<file path="src/rtl/register_file_param.sv">
//------------------------------------------------------------------------------
// Module      : register_file_param
// Description : Parametrised 2R/1W register file with optional zero register,
//               optional write-to-read bypass and a one-entry-per-cycle sweep clear.
// Revision    : 1.0 - initial release
//------------------------------------------------------------------------------
`default_nettype none

module register_file_param #(
    parameter int WIDTH    = 8,
    parameter int DEPTH    = 8,
    parameter int AW       = $clog2(DEPTH),
    parameter int ZERO_REG = 0,
    parameter int BYPASS   = 0
) (
    input  logic             clk,
    input  logic             rst,
    input  logic             we3,
    input  logic [AW-1:0]    wa3,
    input  logic [WIDTH-1:0] wd3,
    input  logic [AW-1:0]    ra1,
    input  logic [AW-1:0]    ra2,
    output logic [WIDTH-1:0] rd1,
    output logic [WIDTH-1:0] rd2,
    input  logic             clr_req,
    output logic             clr_busy,
    output logic             clr_done
);

    localparam logic [AW:0]   c_depth = (AW+1)'(DEPTH);
    localparam logic [AW-1:0] c_last  = AW'(DEPTH - 1);

    typedef enum logic [0:0] {
        S_IDLE  = 1'b0,
        S_CLEAR = 1'b1
    } state_t;

    state_t          r_state;
    state_t          w_state_nxt;
    logic [AW-1:0]   r_ptr;
    logic [AW-1:0]   w_ptr_nxt;
    logic            r_done;
    logic            w_done_nxt;

    logic [WIDTH-1:0] w_mem [DEPTH];
    logic             w_wa_in_range;
    logic             w_wa_zero;
    logic             w_wr_ok;
    logic             w_clearing;

    assign w_clearing    = (r_state == S_CLEAR);
    assign w_wa_in_range = ({1'b0, wa3} < c_depth);
    assign w_wa_zero     = (ZERO_REG != 0) && (wa3 == '0);
    // Gating with rst keeps the bypass path from leaking wd3 while in reset.
    assign w_wr_ok       = rst && !w_clearing && we3 && w_wa_in_range && !w_wa_zero;

    always_ff @(posedge clk or negedge rst) begin
        if (!rst) begin
            r_state <= S_IDLE;
            r_ptr   <= '0;
            r_done  <= 1'b0;
        end else begin
            r_state <= w_state_nxt;
            r_ptr   <= w_ptr_nxt;
            r_done  <= w_done_nxt;
        end
    end

    always_comb begin
        w_state_nxt = r_state;
        w_ptr_nxt   = r_ptr;
        w_done_nxt  = 1'b0;
        case (r_state)
            S_IDLE: begin
                if (clr_req) begin
                    w_state_nxt = S_CLEAR;
                    w_ptr_nxt   = '0;
                end
            end
            S_CLEAR: begin
                if (r_ptr == c_last) begin
                    w_state_nxt = S_IDLE;
                    w_done_nxt  = 1'b1;
                end else begin
                    w_ptr_nxt = r_ptr + 1'b1;
                end
            end
            default: w_state_nxt = S_IDLE;
        endcase
    end

    for (genvar gi = 0; gi < DEPTH; gi++) begin : g_reg
        if ((ZERO_REG != 0) && (gi == 0)) begin : g_zero
            assign w_mem[gi] = '0;
        end else begin : g_store
            logic [WIDTH-1:0] r_q;
            always_ff @(posedge clk or negedge rst) begin
                if (!rst) begin
                    r_q <= '0;
                end else if (w_clearing && (r_ptr == AW'(gi))) begin
                    r_q <= '0;
                end else if (w_wr_ok && (wa3 == AW'(gi))) begin
                    r_q <= wd3;
                end
            end
            assign w_mem[gi] = r_q;
        end
    end

    assign rd1 = ((BYPASS != 0) && w_wr_ok && (wa3 == ra1)) ? wd3 :
                 (({1'b0, ra1} < c_depth) ? w_mem[ra1] : '0);
    assign rd2 = ((BYPASS != 0) && w_wr_ok && (wa3 == ra2)) ? wd3 :
                 (({1'b0, ra2} < c_depth) ? w_mem[ra2] : '0);

    assign clr_busy = w_clearing;
    assign clr_done = r_done;

endmodule

`default_nettype wire

</file>
<file path="config.mk">
export PLATFORM = ihp-sg13g2
export DESIGN_NAME = register_file_param
export DESIGN_NICKNAME = d
export VERILOG_FILES = /design/src/rtl/register_file_param.sv
export SDC_FILE = /design/constraint.sdc
export NUM_CORES = 1
export LEC_CHECK = 0
export BUFFER_PORTS_ARGS = -buffer_cell sg13g2_buf_2
export CAP_MARGIN = 15
export CORE_ASPECT_RATIO = 1.2
export CORE_UTILIZATION = 46
export CTS_CLUSTER_SIZE = 6
export DETAILED_ROUTE_END_ITERATION = 16
export PLACE_DENSITY_LB_ADDON = 0.3
export SLEW_MARGIN = 20
export SYNTH_ARGS = -nofsm -noshare
export SYNTH_HDL_FRONTEND = slang
export SYNTH_SLANG_ARGS = --single-unit
export TNS_END_PERCENT = 10
</file>
<file path="constraint.sdc">
create_clock -name clk -period 2.7 [get_ports clk]
set_input_delay 0.135 -clock clk [delete_from_list [all_inputs] [get_ports clk]]
set_output_delay 0.135 -clock clk [all_outputs]
set_load 0.005 [all_outputs]
</file>
Yosys cells after proc, flatten, opt, wreduce, memory -nomap -nowiden
Cells that the tools add are included.
- bits in latches: 0
- memories: 0
- input bits: 21
- output and inout bits: 18
- logic and storage cells: 93
- RAM bits: 0
- bits in read-only memories: 0
- register bits: 69
- div/mod/pow operators: 0
- multiply operators: 0
- muxes and demuxes: 30
- equality and inequality tests: 16
- shift operators: 0
- reduce and logical (&&, ||, !) cells: 30
- $lt $le $gt $ge: 2
- bitwise operators: 3
- add/subtract/negate cells: 1
- operators with widths (kind ; count):
    $mux 8 ; 20
    $bmux 8 s3 ; 2
    $eq 3x3->1 const B ; 8
    $logic_and 1x1->1 ; 18
    $reduce_bool 2->1 ; 8
    $eq 3x2->1 const B ; 4
    $ge 4x4->1 const B ; 2
    $not 3->4 ; 2
    $eq 3x1->1 const B ; 2
    $logic_not 3->1 ; 2
    $mux 3 ; 2
    $pmux 3 s2 ; 1
    $mux 1 ; 4
    $ne 2x2->1 const B ; 2
    $add 3x1->3 const B ; 1
    $pmux 1 s2 ; 1
    $reduce_and 2->1 ; 1
    $logic_not 1->1 ; 1
    $not 1->1 ; 1

Depth between registers and ports, before layout
Gate-level depths: netlist of the first run.
- depth in word-level cells: 6
- depth in mapped cells: 6
- gate-level depth less buffers: 3

Worst setup path before layout of the first run
No wires, ideal clock.
- path kind: register -> register
- start: register r_state (netlist: clr_busy)
- end: register g_reg[3].g_store.r_q[2]
- setup slack: 1792 ps
- path buffers: 3
- data arrival time: 785 ps
- period minus slack after synthesis: 908 ps
- cell stages (with the launch flop): 7
- setup time: 122 ps
- required time: 2578 ps
- cells stage by stage: dfrbpq_1 buf_16 nor2b_1 buf_2 buf_8 a21oi_1 mux2_1
- cells in the longest elaborated chain, start to end: 5
- elaborated cells between the ends (all ways): 7
- those cells by class: mux (1); reduce/logical (6)
- ends and longest elaborated chain (element ; line ; RTL):
    start: declaration ; 38 ; state_t r_state;
    start signal: assignment ; 63 ; r_state <= w_state_nxt;
    $logic_not 1->1 ; 55 ; assign w_wr_ok = rst && !w_clearing && we3 && w_wa_in_range && !w_wa_zero;
    $logic_and 1x1->1 (2 in a row) ; 55 ;
    $logic_and 1x1->1 ; 102 ; end else if (w_wr_ok && (wa3 == AW'(gi))) begin
    $reduce_bool 2->1 (no source line) ; -- ;
    end signal: assignment ; 103 ; r_q <= wd3;
    end: declaration ; 96 ; logic [WIDTH-1:0] r_q;
Parallel ways exist; a longest one is shown, timed or not.
A chain may end at the register's enable or synchronous reset.

Final worst setup path of the first run
- start: register r_state (netlist: clr_busy)
- end: register g_reg[0].g_store.r_q[6]
- cells in the longest elaborated chain, start to end: 5
- elaborated cells between the ends (all ways): 7
- those cells by class: mux (1); reduce/logical (6)
- ends and longest elaborated chain (element ; line):
    $logic_not 1->1 ; 55
    $logic_and 1x1->1 (2 in a row) ; 55
    $logic_and 1x1->1 ; 102
    $reduce_bool 2->1 (no source line) ; --
    end signal: assignment ; 103
    end: declaration ; 96
Parallel ways exist; a longest one is shown, timed or not.

==> results of run 1 <==
## through the flow
step / power [mW] / hold WS [ns] / cells / cell area (um2) / setup slack (ns)
6_report: 4.13 / 0.0998 / 440 / 8710 / 1.26
5_1_grt: 4.30 / 0.0794 / 440 / 8710 / 1.16
4_1_cts: 4.14 / 0.0800 / 440 / 8710 / 1.25
3_5_place_dp: 2.86 / 0.301 / 411 / 7880 / 1.22
3_3_place_gp: 2.85 / 0.300 / 411 / 7880 / 1.26
2_1_floorplan: 2.65 / 0.209 / 376 / 7820 / 1.79
## sequential cells by signal, summed over array words and instances (netlist names)
signal / flops
clr_busy: 1
g.g_store.r_q: 64
r_ptr: 3
clr_done: 1
## where the power goes
group          internal, mW  switching, mW
sequential             1.79          0.162
clock                 0.897          0.363
combinational         0.452          0.456
## layer usage
| layer | part of all wire [%] | vias to the layer above | wire [um] | global-route usage (%) |
|---|---|---|---|---|
| Metal1 | - | 1512 | - | - |
| Metal2 | 54 | 1434 | 8530 | 21.3 |
| Metal3 | 43 | 46 | 6790 | 12.2 |
| Metal4 | 2.5 | 0 | 388 | 0 |
| Metal5 | 0 | - | 0 | 0 |
## critical path, stage by stage (launching register included)
cell and delay, ns:
dfrbpq_1 0.21, buf_1 0.12, nor2b_2 0.13, nand4_1 0.39, buf_1 0.28, mux2_1 0.18
## cell usage in the layout, fill, tap and decap left out, drive strengths merged
cell type    instances
a22oi                1
dfrbpq              69
nand4                5
nand2b               1
nand3                1
buf                 94
o21ai                2
inv                 73
mux2                80
a221oi               1
nand3b               3
mux4                32
dlygate4sd3          1
and3                 1
nor2b                5
and2                10
a21oi               58
nor2                 2
or2                  1
## logic make-up (layout without fill, tap and decap cells)
family	Yosys count	count (layout)	share of synthesized area [%]
muxes	112	112	34.2
AOI/OAI and AO/OA	62	62	7.29
buffers and inverters	104	168	11.5
and+or+nand+nor	29	29	3.76
DFF	69	69	43.2
## area by class of cell
cell class	count	area, um2
Clock buffer	17	749
Clock inverter	11	59.9
Fill cell	894	7880
Inverter	62	337
Multi-Input combinational cell	203	3530
Sequential cell	69	3380
Timing Repair Buffer	78	644
## final timing paths
kind | from | endpoint | cells after the start
worst max-delay path | clr_busy | g_reg[0].g_store.r_q[6] | 5
worst min-delay path | wd3[7] | g_reg[0].g_store.r_q[7] | 2
max in group asynchronous | rst | g_reg[0].g_store.r_q[1] | 6
min in group asynchronous | rst | g_reg[2].g_store.r_q[3] | 2
worst min register to register | r_ptr[2] | r_ptr[2] | 2
worst max register to register | clr_busy | g_reg[0].g_store.r_q[6] | 5
==> results.md, run 1 <==
- The flow ran to the end, but the final reports show violations.
- The final reports fail on max-fanout violations.
- The horizontal extent of the die is 154 um.
- The TritonCTS clock tree is built.
- The tool flagged a number of max-cap violations equal to 0.
- By area the synthesized netlist is led by dfrbpq_1 43%, mux2_1 19%, mux4_1 16%, a21oi_1 6.7%, inv_1 4.3%.
- At the pin with the least slew margin, the transition time is 0.643 ns.
- The via count of the first global-routing pass is 3167.
- After synthesis the netlist holds a flip-flop and latch count of 69.
- The most common cell in the synthesized netlist is mux2_1.
- Setup repair after global routing left no endpoint under its margin.
- For this run, the share of the core covered by cells in the final layout is 52.5%.
- The worst setup path is captured at a register.
- The number of antenna violations at the first check in global routing is 0.
- The count of nets left with antenna violations once routing finished came out at 0.
- For this design the static power due to leakage is 549 nW.
- Buffers inserted to repair hold after CTS numbered 1.
- The number of buffers on the longest clock path is 2.
- The fraction of the cycle the final worst path needs is 53.2%.
- CTS built an H-tree with a depth of 4.
- The total of endpoints with negative setup slack in the final report is 0.
- The number of tapcells is 0.
- The total detailed-routing wirelength is 15.7 mm.
- The setup TNS is 0 ns.
- The floorplan die height is 178 um.
- The floorplan core area is 16600 um2.
- The cell at the root of the clock tree is buf_8.
- The count of final max-slew check failures is 0.
- The number of nets handed over by synthesis was 397.
- The final critical delay including setup and external delays is 1.44 ns.
- The floorplan step defined a die boundary enclosing 27400 um2.
- The length of the first detailed-routing pass in iterations is 4.
- The total clock buffers created by CTS is 17.
- The critical path is of the reg2reg type.
- The clock insertion delay at the later pin of the skew report is 0.29 ns.
- The data required time at the worst endpoint is 2.87 ns.
- The first global-routing pass estimated 23.9 mm of wire.
- Global routing used 8.10% of the available tracks across all layers.
- The number of distinct library cells after synthesis is 24.
- The signed area change from the synthesized netlist to the final layout is 11.4%.
- The count of routing violations after the opening detailed-route iteration is 194.
- Entering global routing, the biggest net connects 17 pins.
- The post-detailed-placement half-perimeter wirelength is 11.6 mm.
- The final weighted congestion of routability-driven global placement is 0.528.
- The top-level port count is 39.
- The max-fanout violation count is 1.
- The share of final-layout standard cells stronger than drive strength 1 is 13.2%.
- The cell taking the most area after synthesis is dfrbpq_1.
- The initial cell density of the core is 47.1%.
- The sequential-to-total area share from yosys stat is 43.2%.
- Dividing the detail-routed wire length by the instance count gives 35.7 um.
- The most common flop cell mapped by yosys is dfrbpq_1.
- The worst relative slew slack is 74.4%.
- VDD sags by at most 3.39 mV.
- The critical-path maximum fanout is 6.
- The residual overflow from global routing is 0.
- The clock-pin transition on the worst setup and hold timing paths is 0.03 ns.
- The worst clock skew is 0.00452 ns.
- STA classifies the critical path startpoint as a register.
- The total power per unit cell area is 474 nW/um2.
- The routed layout has 2992 vias.
- The synthesized area per cell is 20.8 um2.
- The total number of yosys warnings is 1.
- Data arrives at the worst endpoint at 1.61 ns.
- For this design, the sink count on the clock tree is 69.
- The area of the mapped netlist is 7820 um2.
- Summed over its instances, the top area cell type makes up 43.2% of the synthesized netlist area.
- The path category of the worst min-delay check is in2reg.
- Derived from the worst setup path, the maximum achievable clock frequency is 696 MHz.
- The repair_antennas step left the layout with diodes totalling 0.
- The post-synthesis cell count is 376.
- The number of cells upsized or downsized after cts is 0.
- The worst reg-to-reg setup slack is 1.26 ns.
- The number of setup buffers added after CTS is 0.
- The commonest cells after synthesis are 80 x mux2_1, 69 x dfrbpq_1, 62 x inv_1.
- The number of hold-slack violations in the final timing report is 0.
- The standard-cell row count is 37.
- After detailed routing, the number of remaining DRC violations is 0.
- Input and output buffers added on the ports amount to 38.
- The net count of the finished layout is 452.
- The via density per instance is 6.80.
Power figures use the tool's default switching activity.
==> inputs of run 2 (changes only) <==
ABC_AREA = 1   (was default)
clock period = 1.29 ns   (was 2.7 ns; I/O delays follow)
==> results.md, run 2 <==
- Clock latency on the worst-skew pair, taken at its later pin, is 0.29 ns.
- The number of sinks driven by the clock tree is 69.
- The post-detailed-route count of antenna-violating nets is 0.
- The signal on the critical path passes through dlygate4sd3_1, buf_2, nand2_1, nor2_1, buf_8, buf_2, buf_1, nand3_1, nand2_1.
- The share of the synthesized area in the top cell type is 38.7%.
- The signed area change from the synthesized netlist to the final layout is 10.8%.
- The number of hold-slack violations in the final timing report came to 0.
- The share of the Yosys chip area taken by registers is 38.7%.
- For this run, the detailed router's first-pass iteration total came to 5.
- The final critical delay including setup and external delays is 1.12 ns.
- In this run the worst path has a maximum fanout of 8.
- The total of endpoints with negative setup slack in the final report is 0.
- In the synthesized netlist, the number of instances is 705.
- The leakage power figure is 586 nW.
- The first-pass GRT wire length is 31.2 mm.
- The per-cell routed wire length is 25.3 um.
- The via density per instance is 6.20.
- Dividing total power by cell area gives a power density of 791 nW/um2.
- The synthesized netlist devotes 0.519% of its cell area to compound gates.
- VDD sags by at most 11.0 mV.
- At the pin with the least slew margin, the transition time is 0.348 ns.
- The main combinational cell family by area after synthesis is simple AND/OR/NAND/NOR gates.
- The setup TNS is 0 ns.
- The number of antenna violations at the first check in global routing is 0.
- The top-level port count is 39.
- The global routing usage summed across all routing layers is 9.29%.
- Entering global routing, the biggest net connects 17 pins.
- The clock-pin transition on the worst setup and hold timing paths is 0.03 ns.
- The number of vias in the routed layout is 4882.
- The finished cells cover 9680 um2.
- The number of H-tree branching levels is 4.
- The data required time at the worst endpoint is 1.46 ns.
- The cell taking the most area after synthesis is dfrbpq_1.
- The path category of the worst min-delay check is in2reg.
- The net count after synthesis is 726.
- Between clock sinks in the finished design, the worst skew comes to 0.00422 ns.
- The most used flip-flop cell after synthesis is dfrbpq_1.
- For this design, the slowest cell found on the critical path is dlygate4sd3_1.
- The flip-flop count of the largest register, all copies and words added is 64.
- The data arrival time at the worst-slack endpoint is 1.30 ns.
- Of the total synthesized cell area, the portion taken by AND, OR, NAND and NOR gates is 47.9%.
- The critical path class is in2reg.
- Of the post-synthesis cell area, the part taken by muxes is 0%.
- The fmax is 889 MHz.
- Setup repair after global routing left no endpoint under its margin.
- Detailed placement finished with a half-perimeter wire length of 15.8 mm.
- The worst relative slew slack is 86.1%.
- TritonCTS created 17 clock buffers.
- The run finished, with violations left.
- The share of final-layout standard cells stronger than drive strength 1 is 10.3%.
- The most common cell after layout, fill and taps aside is nand2_1.
- The final reports fail on max-fanout violations.
- The largest registers in the layout are g.g_store.r_q x64, r_ptr x3.
- The final-stage net count is 800.
- The count of routing violations after the opening detailed-route iteration is 363.
- Measured along the x axis, the die boundary spans 161 um.
- The worst path buffer plus inverter count is 5.
- The element type at the critical path start is a primary input.
- The area of the mapped netlist is 8740 um2.
- The number of tapcells is 0.
- The floorplan die height is 186 um.
- The number of violations of the max-capacitance limit is 0.
- A synthesized cell averages 12.4 um2.
- The commonest cells after synthesis are 277 x nand2_1, 180 x nand3_1, 69 x dfrbpq_1.
- The total detailed-routing wirelength is 19.9 mm.
- Counting along the longest clock path gives a buffer depth of 2.
- After floorplanning, the core was divided into 39 placement rows.
- The standard cell area after detailed placement is 8860 um2.
- For flop-to-flop paths, the worst setup slack is 0.21 ns.
- The die area is 29900 um2.
- For this configuration, the core starts out at a cell density of 47.3%.
- The worst setup path is captured at a register.
- During placement, the flow inserted port buffers numbering 38.
- The max-fanout violation count is 1.
- Broken down by cell family, the worst path's largest delay share belongs to buffers and inverters.
- The register with the most flip-flops in the final layout is g.g_store.r_q.
- In this run, distinct cell masters in the synthesized netlist total 20.
- The cell at the root of the clock tree is buf_8.
- After synthesis the netlist holds a flip-flop and latch count of 69.
- The fraction of the cycle the final worst path needs is 87.2%.
- The peak per-stage delay on the critical path is 0.34 ns.
- In the layout the commonest cells are 277 x nand2_1, 180 x nand3_1, 78 x inv_1.
- The most common cell in the synthesized netlist is nand2_1.
- The count of final max-slew check failures is 0.
- The TritonCTS clock tree is built.
- The parity-gate share of the synthesized area counting xor and xnor cells is 0%.
- The final-layout fill cell count is 1145.
- The via count of the first global-routing pass came to 4822.
- The total number of yosys warnings is 1.
- The core region is 18500 um2.
- At the end of routability-driven placement, the weighted congestion stood at 0.517.
- The number of DRC violations after detailed routing is 0.
- After global routing the overflow that remains totals 0.
- Sorting the synthesized cells by area gives the leading types as dfrbpq_1 39%, nand2_1 23%, nand3_1 19%, inv_1 4.2%, buf_8 3.2%.
- The number of antenna diodes is 0.
==> run 2: changes by cell type after synthesis, moves of 9 or more <==
cell | before | now
mux4_1 | 32 | 0
nand2_1 | 0 | 277
nor2_1 | 1 | 21
nand2_2 | 0 | 9
and2_1 | 10 | 0
nor2b_1 | 3 | 16
buf_4 | 15 | 4
a21oi_1 | 58 | 2
mux2_1 | 80 | 0
nand3_1 | 1 | 180
==> run 2: cell type report <==
type | instances | area (um2) | area share, %
Clock buffer | 17 | 749 | 7.74
Timing Repair Buffer | 102 | 842 | 8.69
Clock inverter | 11 | 59.9 | 0.618
Sequential cell | 69 | 3380 | 34.9
Multi-Input combinational cell | 518 | 4230 | 43.6
Inverter | 71 | 426 | 4.40
==> run 2: final timing paths <==
check,start,depth (start not counted),to
min in group asynchronous,rst,2,clr_busy
hold / removal,wd3[7],3,g_reg[5].g_store.r_q[7]
max in group asynchronous,rst,5,g_reg[3].g_store.r_q[0]
setup reg to reg,r_ptr[0],5,g_reg[7].g_store.r_q[1]
hold reg to reg,g_reg[5].g_store.r_q[6],2,g_reg[5].g_store.r_q[6]
setup / recovery,rst,9,g_reg[1].g_store.r_q[4]
==> run 2: cells by family after synthesis <==
logic type	Yosys count
DFF	69
and+or+nand+nor	513
AOI/OAI and AO/OA	5
buffers and inverters	118
==> run 2: repair_timing <==
item / in CTS / in global routing
setup buffers: 0 / 0
hold buffers: 1 / 0
hold endpoints to repair: 4 / 0
gates resized for setup: 0 / 0
==> run 2: where the power goes <==
group,internal (mW),total [mW],switching [mW]
Combinational,0.450,1.30,0.847
Sequential,3.53,3.75,0.217
Clock,1.88,2.62,0.741
Total,5.85,7.66,1.81
==> run 2: metrics by stage <==
step | power [mW] | instances | hold WS [ns] | setup slack [ns] | utilization (%)
floorplan | 4.63 | 705 | 0.162 | 0.379 | -
global placement | 4.98 | 759 | 0.284 | 0.265 | 48.0
detailed placement | 5.04 | 759 | 0.287 | 0.241 | 48.0
CTS | 7.68 | 788 | 0.0238 | 0.187 | 52.4
global route | 7.99 | 788 | 0.0258 | 0.0919 | 52.4
finish | 7.66 | 788 | 0.0468 | 0.165 | 52.4
==> run 2: tightest hold or removal path, stage by stage <==
cell	delay (ns)
buf_2	0.12
nand3_1	0.07
nand2_1	0.05
==> run 2: per-layer routing <==
layer	up-vias	wire length, um	track usage, %
Metal5	-	0	0
Metal4	0	1200	0.510
Metal3	197	8910	14.1
Metal2	2249	9800	23.9
Metal1	2436	-	-
==> inputs of run 3 (changes only) <==
clock period = 1.3 ns   (was 1.29 ns; I/O delays follow)
==> results.md, run 3 (synthesis results as in run 2) <==
- The run finished, with violations left.
- The final reports fail on max-fanout violations.
- The fraction of the cycle the final worst path needs is 81.5%.
- The clock-pin transition on the worst setup and hold timing paths is 0.03 ns.
- For the worst-skew pair, the clock arrives at the later sink with an insertion delay of 0.29 ns.
- Once layout is complete, the utilization of the core stands at 52.4%.
- The worst reg-to-reg setup slack is 0.29 ns.
- Setup violations remaining at the end of the flow were counted as 0.
- After detailed routing, the number of remaining DRC violations is 0.
- The share of final-layout standard cells stronger than drive strength 1 is 10.3%.
- The tree built by TritonCTS fans out to 69 sinks.
- In the layout the commonest cells are 277 x nand2_1, 180 x nand3_1, 78 x inv_1.
- The cts-stage hold buffer count is 0.
- Data arrives at the worst endpoint at 0.99 ns.
- The first-pass GRT wire length is 29.9 mm.
- The final layout contains routed wiring with a total length of 19.3 mm.
- The count of final max-slew check failures was 0.
- Across the VDD grid, the largest voltage drop is 13.5 mV.
- At the pin with the least slew margin, the transition time is 0.337 ns.
- Dividing total power by cell area gives a power density of 783 nW/um2.
- The total power of the final layout is 7.58 mW.
- In the final layout, the registers with the most flip-flops are g.g_store.r_q x64, r_ptr x3.
- The worst relative slew slack is 86.6%.
- The floorplan die height is 186 um.
- The signed area change from the synthesized netlist to the final layout is 10.7%.
- The leakage power figure is 594 nW.
- The setup fix buffers added after clock tree synthesis is 0.
- Clock tree synthesis inserted a total of 17 buffers.
- The worst setup path is captured at an output pin.
- The count of routing violations after the opening detailed-route iteration is 290.
- The number of H-tree branching levels is 4.
- The global routing usage summed across all routing layers is 8.89%.
- 0 antenna diodes ended up in the layout.
- The floorplan step defined a die boundary enclosing 29900 um2.
- Subtracting the final worst setup slack from the clock period gives 1.06 ns.
- After clock tree synthesis, the repair step resized 0 gates.
- Setup repair after global routing left no endpoint under its margin.
- The length of the first detailed-routing pass in iterations is 4.
- Adding up every negative setup slack in the final design gives 0 ns.
- Once detail routing completed, the nets flagged for antenna violations numbered 0.
- The path category of the worst min-delay check is in2reg.
- The worst setup path is of the reg2out kind.
- The per-cell routed wire length is 24.5 um.
- The core region is 18500 um2.
- The TritonCTS clock tree is built.
- Entering global routing, the biggest net connects 17 pins.
- Detailed routing inserted a total of 4813 vias.
- The longest clock path from root to sink contains 2 buffers.
- The register with the highest flop count is g.g_store.r_q.
- Based on the critical path, the design can be clocked at up to 944 MHz.
- The worst hold slack across all endpoints is 0.0442 ns.
- The number of hold-slack violations in the final timing report is 0.
- The max-fanout violation count was 1.
- The final weighted congestion of routability-driven global placement is 0.489.
- The number of antenna violations at the first check in global routing is 0.
- In this run the worst path has a maximum fanout of 2.
- In the final design database the tool counted 799 nets.
- The post-detailed-placement half-perimeter wirelength is 15.6 mm.
- The initial cell density of the core is 47.3%.
- The register with the most flip-flops in the layout has 64 of them.
- STA classifies the critical path startpoint as a register.
- The count of buffers from port buffering is 38.
- The standard-cell row count is 39.
- Clock tree synthesis selected as its root buffer the cell buf_8.
- After detailed placement, the total cell area comes to 8860 um2.
- On the final layout, the worst clock skew is 0.00935 ns.
- Across the run, the number of max-cap violations was 0.
- The via count of the first global-routing pass is 4705.
- The post-route cell area is 9670 um2.
- The data required time at the worst endpoint is 1.24 ns.
- The residual overflow from global routing is 0.
- During tapcell insertion the tool placed 0 well taps.
- Leaving out fill and tap cells, the most frequent cell in the layout is nand2_1.
- In this run the horizontal extent of the chip is 161 um.
- The top-level port count is 39.
- In the routed layout, each cell is associated on average with a via count of 6.12.
## run 3: cell count changes in the layout (fill, tap and decap cells not counted), sizes merged
cell | previous run | this run
dlygate4sd3 | 1 | 0
## run 3: layout make-up
| type | count | area (um2) |
|---|---|---|
| fill | 1110 | 8800 |
| multi-input combinational | 518 | 4230 |
| sequential | 69 | 3380 |
| timing repair buffer | 101 | 831 |
| clock buffer | 17 | 749 |
| inverter | 71 | 426 |
| clock inverter | 11 | 59.9 |
## run 3: path summary, 6_finish.rpt
check	start	endpoint	depth (start not counted)
setup / recovery	g_reg[1].g_store.r_q[4]	rd1[4]	7
hold / removal	wd3[1]	g_reg[7].g_store.r_q[1]	3
setup reg to reg	clr_busy	g_reg[1].g_store.r_q[3]	6
hold reg to reg	g_reg[0].g_store.r_q[2]	g_reg[0].g_store.r_q[2]	2
max in group asynchronous	rst	g_reg[7].g_store.r_q[2]	4
min in group asynchronous	rst	g_reg[5].g_store.r_q[7]	2
## run 3: worst max-delay path: stages (launching register included)
cell and delay (ns):
dfrbpq_1 0.20, inv_1 0.05, nand2_1 0.04, nand3_1 0.15, nand2_1 0.09, nand2_1 0.06
nand2_1 0.04, buf_2 0.08
## run 3: through the flow
stage                     cells  setup WS [ns]
after CTS                   787          0.247
after floorplan             705          0.389
after global routing        787          0.160
after detailed placement    759          0.284
after global placement      759          0.290
final                       787          0.240
## run 3: power breakdown
| group | internal (mW) | switching [mW] |
|---|---|---|
| clock | 1.86 | 0.730 |
| sequential | 3.50 | 0.214 |
| combinational | 0.446 | 0.824 |
## run 3: layer usage
layer	part of all wire (%)	wire, um	vias up	GRT usage [%]
Metal5	0.031	6	-	0
Metal3	46	8800	161	14.1
Metal1	-	-	2426	-
Metal2	50	9600	2220	22.4
Metal4	4.6	884	6	0.124
